`src/rtl/icache_refill_ctrl.sv`:
```
// L1 instruction-cache refill controller.
// On a miss it reads the whole block as 32-bit words, one outstanding read at
// a time, pairs even/odd words into 64-bit beats and strobes them in block order.
module icache_refill_ctrl #(
    parameter int unsigned B = 64
) (
    input  logic        clk_i,
    input  logic        reset_i,
    input  logic [31:0] addr_i,
    input  logic        ic_repl_permit_i,
    input  logic        cache_hit_i,
    output logic        rep_ready_o,
    output logic [63:0] rep_word_o,
    output logic        mem_req_o,
    output logic [31:0] mem_addr_o,
    input  logic        mem_gnt_i,
    input  logic        mem_rvalid_i,
    input  logic [31:0] mem_rdata_i
);
    localparam int unsigned WORDS = B / 4;
    localparam int unsigned K_W   = $clog2(WORDS);

    typedef enum logic [1:0] {S_IDLE, S_REQ, S_WAIT, S_DONE} state_t;

    state_t           state_q, state_d;
    logic [31:0]      base_q;
    logic [K_W-1:0]   k_q;
    logic [31:0]      low_q;
    logic             abort_q;
    logic             start;
    logic             last_word;

    assign start     = (state_q == S_IDLE) && ic_repl_permit_i && !cache_hit_i;
    assign last_word = (k_q == K_W'(WORDS - 1));

    // State register
    always_ff @(posedge clk_i or negedge reset_i) begin
        if (!reset_i) begin
            state_q <= S_IDLE;
        end else begin
            state_q <= state_d;
        end
    end

    // Next-state logic
    always_comb begin
        state_d = state_q;
        case (state_q)
            S_IDLE: begin
                if (start) state_d = S_REQ;
            end
            S_REQ: begin
                if (mem_gnt_i)              state_d = S_WAIT;
                else if (!ic_repl_permit_i) state_d = S_IDLE;
            end
            S_WAIT: begin
                if (mem_rvalid_i) begin
                    if (abort_q || !ic_repl_permit_i) state_d = S_IDLE;
                    else if (last_word)               state_d = S_DONE;
                    else                              state_d = S_REQ;
                end
            end
            S_DONE: begin
                if (cache_hit_i || !ic_repl_permit_i) state_d = S_IDLE;
            end
            default: state_d = S_IDLE;
        endcase
    end

    // Memory request outputs, driven only while requesting
    always_comb begin
        mem_req_o  = 1'b0;
        mem_addr_o = '0;
        if (state_q == S_REQ) begin
            mem_req_o  = 1'b1;
            mem_addr_o = base_q + (32'(k_q) << 2);
        end
    end

    // Datapath: block base, word counter, low-word holding, abort flag, beat output
    always_ff @(posedge clk_i or negedge reset_i) begin
        if (!reset_i) begin
            base_q      <= '0;
            k_q         <= '0;
            low_q       <= '0;
            abort_q     <= 1'b0;
            rep_ready_o <= 1'b0;
            rep_word_o  <= '0;
        end else begin
            rep_ready_o <= 1'b0;
            case (state_q)
                S_IDLE: begin
                    if (start) begin
                        base_q  <= addr_i & ~(32'(B) - 32'd1);
                        k_q     <= '0;
                        low_q   <= '0;
                        abort_q <= 1'b0;
                    end
                end
                S_REQ: begin
                    // A grant coinciding with the permit drop still leaves a read
                    // outstanding; remember to swallow its data.
                    if (mem_gnt_i && !ic_repl_permit_i) abort_q <= 1'b1;
                end
                S_WAIT: begin
                    if (!ic_repl_permit_i) abort_q <= 1'b1;
                    if (mem_rvalid_i) begin
                        if (!last_word) k_q <= k_q + 1'b1;
                        if (!k_q[0]) begin
                            low_q <= mem_rdata_i;
                        end else if (!abort_q && ic_repl_permit_i) begin
                            rep_word_o  <= {mem_rdata_i, low_q};
                            rep_ready_o <= 1'b1;
                        end
                    end
                end
                default: ;
            endcase
        end
    end

endmodule

```
`config.mk`:
```
export PLATFORM = asap7
export DESIGN_NAME = icache_refill_ctrl
export DESIGN_NICKNAME = d
export VERILOG_FILES = /design/src/rtl/icache_refill_ctrl.sv
export SDC_FILE = /design/constraint.sdc
export NUM_CORES = 1
export LEC_CHECK = 0
export BUFFER_PORTS_ARGS = -buffer_cell BUFx3_ASAP7_75t_R
export CELL_PAD_IN_SITES_DETAIL_PLACEMENT = 1
export CELL_PAD_IN_SITES_GLOBAL_PLACEMENT = 2
export CORE_UTILIZATION = 33
export CORNER = WC
export CTS_BUF_LIST = BUFx8_ASAP7_75t_R
export DETAILED_ROUTE_END_ITERATION = 10
export PLACE_DENSITY_LB_ADDON = 0.1
export SLEW_MARGIN = 20
export SYNTH_ARGS = -nofsm -noshare
export SYNTH_HDL_FRONTEND = slang
export SYNTH_SLANG_ARGS = --single-unit
```
`constraint.sdc`:
```
# times in ps, capacitances in fF
create_clock -name clk_i -period 380 [get_ports clk_i]
set_input_delay 57 -clock clk_i [delete_from_list [all_inputs] [get_ports clk_i]]
set_output_delay 57 -clock clk_i [all_outputs]
set_load 2 [all_outputs]
```
# After elaboration in Yosys (flattened, before gate mapping)
# Index checks and enable logic that the tools add are counted.
dict set report op_classes {
  n_mux 26
  n_reduce_logical 18
  addsub 2
  eq_ne 12
}
# operator n
set op_table {}
lappend op_table {{2-to-1 mux 32 bit} 4}
lappend op_table {{one-hot mux 32 bit (2 select lines)} 1}
lappend op_table {{adder 32 x 6 -> 32 bit} 1}
lappend op_table {{AND reduction 4 bit} 5}
lappend op_table {{2-to-1 mux 2 bit} 7}
lappend op_table {{2-to-1 mux 4 bit} 3}
lappend op_table {{inequality test 2 bit, second input constant} 6}
lappend op_table {{2-to-1 mux 1 bit} 8}
lappend op_table {{one-hot mux 2 bit (4 select lines)} 1}
lappend op_table {{one-hot mux 4 bit (2 select lines)} 1}
lappend op_table {{adder 4 x 1 -> 4 bit, second input constant} 1}
lappend op_table {{equality test 2 bit, second input constant} 2}
lappend op_table {{equality test 4 bit, second input constant} 1}
lappend op_table {{logical AND 1 bit} 4}
lappend op_table {{zero test 1 bit} 3}
lappend op_table {{inequality test 3 bit, second input constant} 1}
lappend op_table {{one-hot mux 1 bit (3 select lines)} 1}
lappend op_table {{nonzero test 3 bit} 1}
lappend op_table {{equality test 2 x 1 -> 1 bit, second input constant} 1}
lappend op_table {{zero test 2 bit} 1}
lappend op_table {{logical OR 1 bit} 2}
lappend op_table {{inequality test 2 x 1 -> 1 bit, second input constant} 1}
lappend op_table {{AND reduction 2 bit} 1}
lappend op_table {{nonzero test 2 bit} 1}
dict set report word_totals {
  word_cells 65
  in_bits 70
  reg_bits 130
  out_inout_bits 98
}

# Logic depth before layout (Yosys ltp)
# Gate-level depths: netlist of run 1.
dict set report depth {
  ltp_word 6
  mapped_depth 7
  depth_no_buf 6
}

# Worst setup path after synthesis of run 1
# OpenSTA, ideal clock, no wires.
dict set report synth_path {
  path_type {register to output}
  from {register state_q[0]}
  to {output mem_addr_o[10]}
  required_time_ps 323.0
  setup_slack_ps -8.5
  path_buffers 1
  path_stages_with_launch 5
  arrival_ps 331.5
  cell_sequence {DFFASRHQNx1 -> INVx2 -> NAND2x1 -> BUFx3 -> NOR2x1}
}
dict set report synth_between {
  elab_chain_len 2
}
# item line
set synth_lines {}
lappend synth_lines {{from (decl)} 25} ;# state_t state_q, state_d;
lappend synth_lines {{from (signal assigned)} 41} ;# state_q <= state_d;
lappend synth_lines {{equality test 2 x 1 -> 1 bit} 74} ;# if (state_q == S_REQ) begin
lappend synth_lines {{2-to-1 mux 32 bit} 74}
lappend synth_lines {{to (decl)} 15} ;# output logic [31:0] mem_addr_o,
# Every way passes these cells.

# Worst setup path in the final report of run 1
dict set report layout_path {
  from {register state_q[0]}
  to {output mem_addr_o[23]}
}
# Same word-level chain as after synthesis.

==> flow_metrics.env, run 1 <==
export IMPL_status="complete, but fails checks"
export IMPL_violations="negative setup slack"
export IMPL_vias=6648
export IMPL_cts_max_path_buffers=2
export IMPL_grt_pass1_vias=6736
export IMPL_cts_clk_slew_worst_paths_ps=25
export IMPL_mostFrequentLayoutCells="BUFx3 (157), DFFASRHQNx1 (130), TIEHIx1 (130)"
export IMPL_place_inst=994
export IMPL_peakVddDrop_uv=3144
export IMPL_cts_buffers=17
export IMPL_syn_cell_area_um2=87.86
export IMPL_synthArstFlopShare_pct=100.0
export IMPL_io_pins=168
export IMPL_worstHoldPathType="in2async"
export IMPL_core_area_um2=263.3
export IMPL_final_fill_count=1732
export IMPL_cp_max_fo=6
export IMPL_cts_tree="done"
export IMPL_multi_input_area_um2=30.69
export IMPL_yosys_warnings=1
export IMPL_insertion_delay_ps=89
export IMPL_grt_ovfl_total=0
export IMPL_synth_area_per_cell_um2=0.1472
export IMPL_die_y_um=18.32
export IMPL_area_delta_synth_final_pct=39.89
export IMPL_die_w_um=18.32
export IMPL_yosysTopAreaCell="DFFASRHQNx1"
export IMPL_layoutNonFillerInstCount=1074
export IMPL_worst_slack_ps=-42.66
export IMPL_gp_congestion=0.5309
export IMPL_finClkSkew_ps=5.591
export IMPL_drc=0
export IMPL_min_period_ps=422.7
export IMPL_holdWs_ps=7.790
export IMPL_nets=1011
export IMPL_final_common_cell="BUFx3"
export IMPL_hold_viol_final=0
export IMPL_rsz0062_at_grt="true"
export IMPL_grt_pass1_wl_um=3457
export IMPL_required_ps=323
export IMPL_dp_final_hpwl_um=1497
export IMPL_cts_root_buffer="BUFx8"
export IMPL_finalWirelength_um=2253
export IMPL_dominantRegCellSynth="DFFASRHQNx1"
export IMPL_dieArea_um2=335.5
export IMPL_p_leak_nw=1560
export IMPL_end_kind="output pin"
export IMPL_avgViaCountPerCell=6.190
export IMPL_dr_pass1_iters=4
export IMPL_ys_ff_latch=130
export IMPL_crit_type="reg2out"
export IMPL_tightestPinTransition_ps=182.3
export IMPL_rows=60
export IMPL_ff_latch_area_um2=49.28
export IMPL_yosys_top_cells_area="DFFASRHQNx1 (56%), AO21x1 (6.8%), INVx1 (5.4%)"
export IMPL_start_util_pct=33.37
export IMPL_total_power_w=0.001232
export IMPL_cp_arrival_ps=366
export IMPL_layout_drive_gt1_share_pct=40.99
export IMPL_htreeDepth=4
export IMPL_maxCapViolCount=0
export IMPL_yosysUniqueCellTypes=31
export IMPL_finalCritPeriodShare_pct=111.2
export IMPL_clock_sinks=130
export IMPL_antennaDiodeCount=0
export IMPL_ant_nets=0
export IMPL_cp_start_kind="register"
export IMPL_grt_max_degree=52
export IMPL_drtIter0Drc=138
export IMPL_io_buffers=159
export IMPL_grt_util_all_layers_pct=8.004
export IMPL_powerDensity_nw_per_um2=10030
export IMPL_final_max_slew_viol_count=0
export IMPL_synth_seq_area_share_pct=56.09
export IMPL_synthCells=597
export IMPL_yosysTopAreaCellShare_pct=56.09
export IMPL_clock_fmax_ghz=2.366
export IMPL_dp_slack_ps=0.002026
export IMPL_wl_per_cell_um=2.098
export IMPL_slew_headroom_pct=43.02
export IMPL_setup_violations=120
==> registers in the layout, summed over array words and instances, names as in the netlist <==
| signal | count |
|---|---|
| rep_word_o | 64 |
| low_q | 32 |
| base_q | 26 |
| k_q | 4 |
| state_q | 2 |
| abort_q | 1 |
| rep_ready_o | 1 |
==> final cells by class <==
type	count	share of cell area, %
flip-flops and latches	130	40.10
multi-input cells	312	24.97
tie cells	132	4.698
inverters	110	4.021
clock buffers	19	2.705
repair buffers	238	19.32
well taps	120	2.847
clock inverters	13	1.340
==> power by group <==
group	total [W]	internal, W	switching (W)
registers	0.000471	0.000410	0.0000608
logic	0.000477	0.000246	0.000230
clock network	0.000284	0.000147	0.000137
total	0.00123	0.000803	0.000428
==> worst max-delay path, cell delays in order, from the launching register on <==
cell         delay, ps
DFFASRHQNx1         90
BUFx3               38
INVx4               14
NAND2x2             33
BUFx6f              42
NOR2x1              20
BUFx3               35
==> synthesized netlist by cell type (all sizes together) (2+ instances only) <==
cell and count:
AND2 36, AND3 5, AND4 2, AND5 35, AO21 98, AO221 3
AOI21 2, BUF 43, DFFASRHQN 130, INV 110, NAND2 35, NOR2 53
OA21 34, OR3 2
==> stage by stage <==
stage / utilization (%) / setup TNS, ps / cell area (um^2)
2_1_floorplan: - / 0 / 93.62
5_1_grt: 46.68 / -5294 / 122.9
3_5_place_dp: 42.00 / 0 / 110.6
4_1_cts: 45.70 / -2310 / 120.3
6_report: 46.68 / -3422 / 122.9
3_3_place_gp: 42.00 / 0 / 110.6
==> routing by layer <==
metal  wire [um]  track usage (%)  vias to the layer above
M1             -                -                     2472
M2           887            17.36                     3738
M3          1105            16.07                      331
M4           157            2.975                      107
M5           103            2.979                        0
M6             0                0                        0
M7             0                0                        -
==> timing repair <==
item	4_1_cts	5_1_grt
hold buffers	27	0
gates resized for setup	44	26
gates cloned	3	5
setup endpoints to repair	41	158
setup buffers	6	8
hold endpoints to repair	68	0
pin swaps	1	0
==> logic make-up (layout without fill, tap and decap cells) <==
group	after synthesis	in the layout	synth area share [%]
AND/OR/NAND/NOR	171	171	18.49
buffers and inverters	153	380	9.758
AO/OA/AOI/OAI	141	141	15.57
other	2	132	0.09957
flip-flops	130	130	56.09
==> path summary, 6_finish.rpt <==
path                                         from                          to  slack, ps  cells past startpoint
max                        state_q[0]$_DFFE_PN0P_              mem_addr_o[23]        -43                      6
min                                       reset_i  rep_word_o[51]$_DFFE_PN0P_          8                      2
max reg2reg                state_q[1]$_DFFE_PN0P_  rep_word_o[17]$_DFFE_PN0P_        -42                      9
min reg2reg                 low_q[28]$_DFFE_PN0P_  rep_word_o[28]$_DFFE_PN0P_         95                      2
max in group asynchronous                 reset_i       low_q[11]$_DFFE_PN0P_        215                      3
min in group clk_i                      mem_gnt_i      state_q[0]$_DFFE_PN0P_         18                      3
No activity file was read; power rests on OpenSTA's default activity.
==> run 2, diff against run 1 <==
--- a/config.mk
+++ b/config.mk
@@ -5,12 +5,12 @@
 export SDC_FILE = /design/constraint.sdc
 export NUM_CORES = 1
 export LEC_CHECK = 0
+export ABC_AREA = 1
 export BUFFER_PORTS_ARGS = -buffer_cell BUFx3_ASAP7_75t_R
 export CELL_PAD_IN_SITES_DETAIL_PLACEMENT = 1
 export CELL_PAD_IN_SITES_GLOBAL_PLACEMENT = 2
 export CORE_UTILIZATION = 33
 export CORNER = WC
-export CTS_BUF_LIST = BUFx8_ASAP7_75t_R
 export DETAILED_ROUTE_END_ITERATION = 10
 export PLACE_DENSITY_LB_ADDON = 0.1
 export SLEW_MARGIN = 20
==> flow_metrics.env, run 2 <==
export IMPL_crit_type="reg2out"
export IMPL_synth_area_per_cell_um2=0.1475
export IMPL_synth_most_common_cell="DFFASRHQNx1"
export IMPL_drt_m2_wl_um=959
export IMPL_dp_final_hpwl_um=1567
export IMPL_htreeDepth=4
export IMPL_powerDensity_nw_per_um2=13400
export IMPL_p_int_w=0.001177
export IMPL_wl_per_cell_um=1.927
export IMPL_tightestPinTransition_ps=122.0
export IMPL_cp_startpoint="state_q[1]$_DFFE_PN0P_"
export IMPL_setup_violations=160
export IMPL_worstHoldPathType="in2reg"
export IMPL_worst_slack_ps=-76.38
export IMPL_finalCritPeriodShare_pct=120.1
export IMPL_grt_max_degree=47
export IMPL_total_power_w=0.001874
export IMPL_dieArea_um2=358.8
export IMPL_layout_drive_gt1_share_pct=37.34
export IMPL_end_kind="output pin"
export IMPL_ant_nets=0
export IMPL_wl_m4_um=141
export IMPL_yosysTopAreaCell="DFFASRHQNx1"
export IMPL_io_pins=168
export IMPL_cp_arrival_ps=399
export IMPL_p_clk_share_pct=16.8
export IMPL_final_common_cell="BUFx3"
export IMPL_dp_slack_ps=-1.133
export IMPL_grt_ovfl_total=0
export IMPL_yosys_warnings=1
export IMPL_yosysUniqueCellTypes=30
export IMPL_top_layer="M5"
export IMPL_largest_registers="rep_word_o: 64 flops, low_q: 32 flops, base_q: 26 flops"
export IMPL_drtIter0Drc=153
export IMPL_rr_startpoint="state_q[1]$_DFFE_PN0P_"
export IMPL_multi_input_area_um2=36.03
export IMPL_post_route_util_pct=49.43
export IMPL_cts_tree="done"
export IMPL_nets=1180
export IMPL_drc=0
export IMPL_cp_start_kind="register"
export IMPL_cts_buffers=17
export IMPL_insertion_delay_ps=122
export IMPL_ff_latch_area_um2=49.28
export IMPL_top_register="rep_word_o"
export IMPL_rrSetupSlack_ps=-62
export IMPL_synthCells=642
export IMPL_ys_ff_latch=130
export IMPL_rows=62
export IMPL_finClkSkew_ps=7.888
export IMPL_switching_share_pct=37.12
export IMPL_mostFrequentLayoutCells="BUFx3 (155), BUFx2 (134), DFFASRHQNx1 (130), TIEHIx1 (130), NOR2x1 (114)"
export IMPL_r2r_cells=10
export IMPL_gp_congestion=0.5390
export IMPL_wl_m3_um=1208
export IMPL_cp_max_fo=8
export IMPL_start_util_pct=33.48
export IMPL_p_switching_w=0.0006955
export IMPL_area_delta_synth_final_pct=47.65
export IMPL_grt_pass1_wl_um=3621
export IMPL_vias=7194
export IMPL_seq_power_share_pct=33.8
export IMPL_peakVddDrop_uv=4383
export IMPL_worstHoldStart="mem_gnt_i"
export IMPL_largest_reg_flops=64
export IMPL_rsz0062_at_grt="true"
export IMPL_grt_util_all_layers_pct=7.789
export IMPL_die_w_um=18.94
export IMPL_die_y_um=18.94
export IMPL_r2r_end="rep_word_o[27]$_DFFE_PN0P_"
export IMPL_grt_pass1_vias=7295
export IMPL_dr_pass1_iters=4
export IMPL_final_max_slew_viol_count=0
export IMPL_synthArstFlopShare_pct=100.0
export IMPL_maxCapViolCount=0
export IMPL_ys_top_cells_by_count="DFFASRHQNx1 (130), NOR2x1 (123), INVx1 (109), AO21x1 (92), OAI21x1 (77)"
export IMPL_violations="negative setup slack"
export IMPL_core_area_um2=282.9
export IMPL_avgViaCountPerCell=5.774
export IMPL_setup_worst_path_end="mem_addr_o[22]"
export IMPL_clock_fmax_ghz=2.191
export IMPL_cts_clk_slew_worst_paths_ps=24
export IMPL_slew_headroom_pct=61.88
export IMPL_place_area_um2=116.3
export IMPL_p_leak_nw=1795
export IMPL_postLayoutCellArea_um2=139.9
export IMPL_cts_max_path_buffers=2
export IMPL_io_buffers=159
export IMPL_dominantRegCellSynth="DFFASRHQNx1"
export IMPL_hold_viol_final=0
export IMPL_antennaDiodeCount=0
export IMPL_final_fill_count=1950
export IMPL_p_comb_share_pct=49.3
export IMPL_status="complete, but fails checks"
export IMPL_cts_root_buffer="BUFx4"
export IMPL_finalWirelength_um=2401
export IMPL_synth_seq_area_share_pct=52.02
export IMPL_yosysTopAreaCellShare_pct=52.02
export IMPL_yosys_top_cells_area="DFFASRHQNx1 (52%), NOR2x1 (11%), OAI21x1 (9.5%)"
export IMPL_clock_sinks=130
export IMPL_min_period_ps=456.4
export IMPL_required_ps=323
export IMPL_syn_cell_area_um2=94.73
run 2: cell types whose count changed in the layout (fill, tap and decap cells not counted), moves of 18 or more:
| cell | delta |
|---|---|
| AND2x2 | -31 |
| AND5x1 | -35 |
| AO21x1 | +25 |
| AO21x2 | -31 |
| BUFx10 | +18 |
| BUFx2 | +95 |
| NOR2x1 | +71 |
| OA21x2 | -33 |
| OAI21x1 | +76 |
run 2: per-stage QoR:
| stage | TNS [ps] | hold slack, ps | instances |
|---|---|---|---|
| floorplan | 0 | 28.75 | 772 |
| global placement | 0 | 91.23 | 1051 |
| detailed placement | -3.141 | 91.94 | 1051 |
| CTS | -6803 | 6.027 | 1209 |
| global route | -8000 | 8.112 | 1246 |
| finish | -6326 | 9.500 | 1246 |
run 2: timing repair:
| action | 4_1_cts | 5_1_grt |
|---|---|---|
| endpoints found under the hold margin | 137 | 0 |
| setup endpoints to repair | 40 | 159 |
| setup buffers | 5 | 20 |
| hold buffers | 121 | 0 |
| gates cloned | 1 | 18 |
| pin swaps | 1 | 5 |
run 2: worst max-delay path, stage by stage (launching register included):
cell and delay [ps]:
DFFASRHQNx1 95, BUFx6f 38, INVx6 12, NOR2x2 18, INVx4 23, BUFx12f 32
NOR2x1 17, BUFx3 34
run 2: cell type report:
cell class	count	area share [%]
flip-flops and latches	130	35.23
multi-input cells	362	25.76
repair buffers	355	25.15
tie cells	132	4.128
inverters	112	3.638
clock buffers	20	2.825
well taps	124	2.585
clock inverters	11	0.6776
run 2: power by group through the flow:
stage                     combinational, W  sequential, W  clock, W
after floorplan                   0.000584       0.000626         0
after global placement            0.000794       0.000638         0
after detailed placement          0.000802       0.000639         0
after CTS                         0.000865       0.000636  0.000322
after global routing              0.000974       0.000645  0.000333
final                             0.000924       0.000634  0.000316
run 2: worst min path at each step:
stage                              to  slack [ps]  cells past startpoint
6_report       state_q[1]$_DFFE_PN0P_           9                      6
5_1_grt        base_q[24]$_DFFE_PN0P_           8                      4
4_1_cts        state_q[1]$_DFFE_PN0P_           6                      6
3_5_place_dp    rep_ready_o$_DFF_PN0_          92                      1
3_3_place_gp   base_q[14]$_DFFE_PN0P_          91                      2
2_1_floorplan     abort_q$_DFFE_PN0P_          29                      0
run 2: per-layer routing:
layer	global-route usage, %	up-vias
M7	0	-
M6	0	0
M5	2.591	0
M4	2.381	107
M3	16.33	293
M2	16.76	4018
M1	-	2776
run 2: logic make-up (layout without fill, tap and decap cells):
family	count (synthesis)	after routing	synth area share, %
other cells	2	132	0.09235
simple gates	186	189	18.27
flops	130	130	52.02
buf+inv	151	498	11.13
compound gates	173	173	18.49
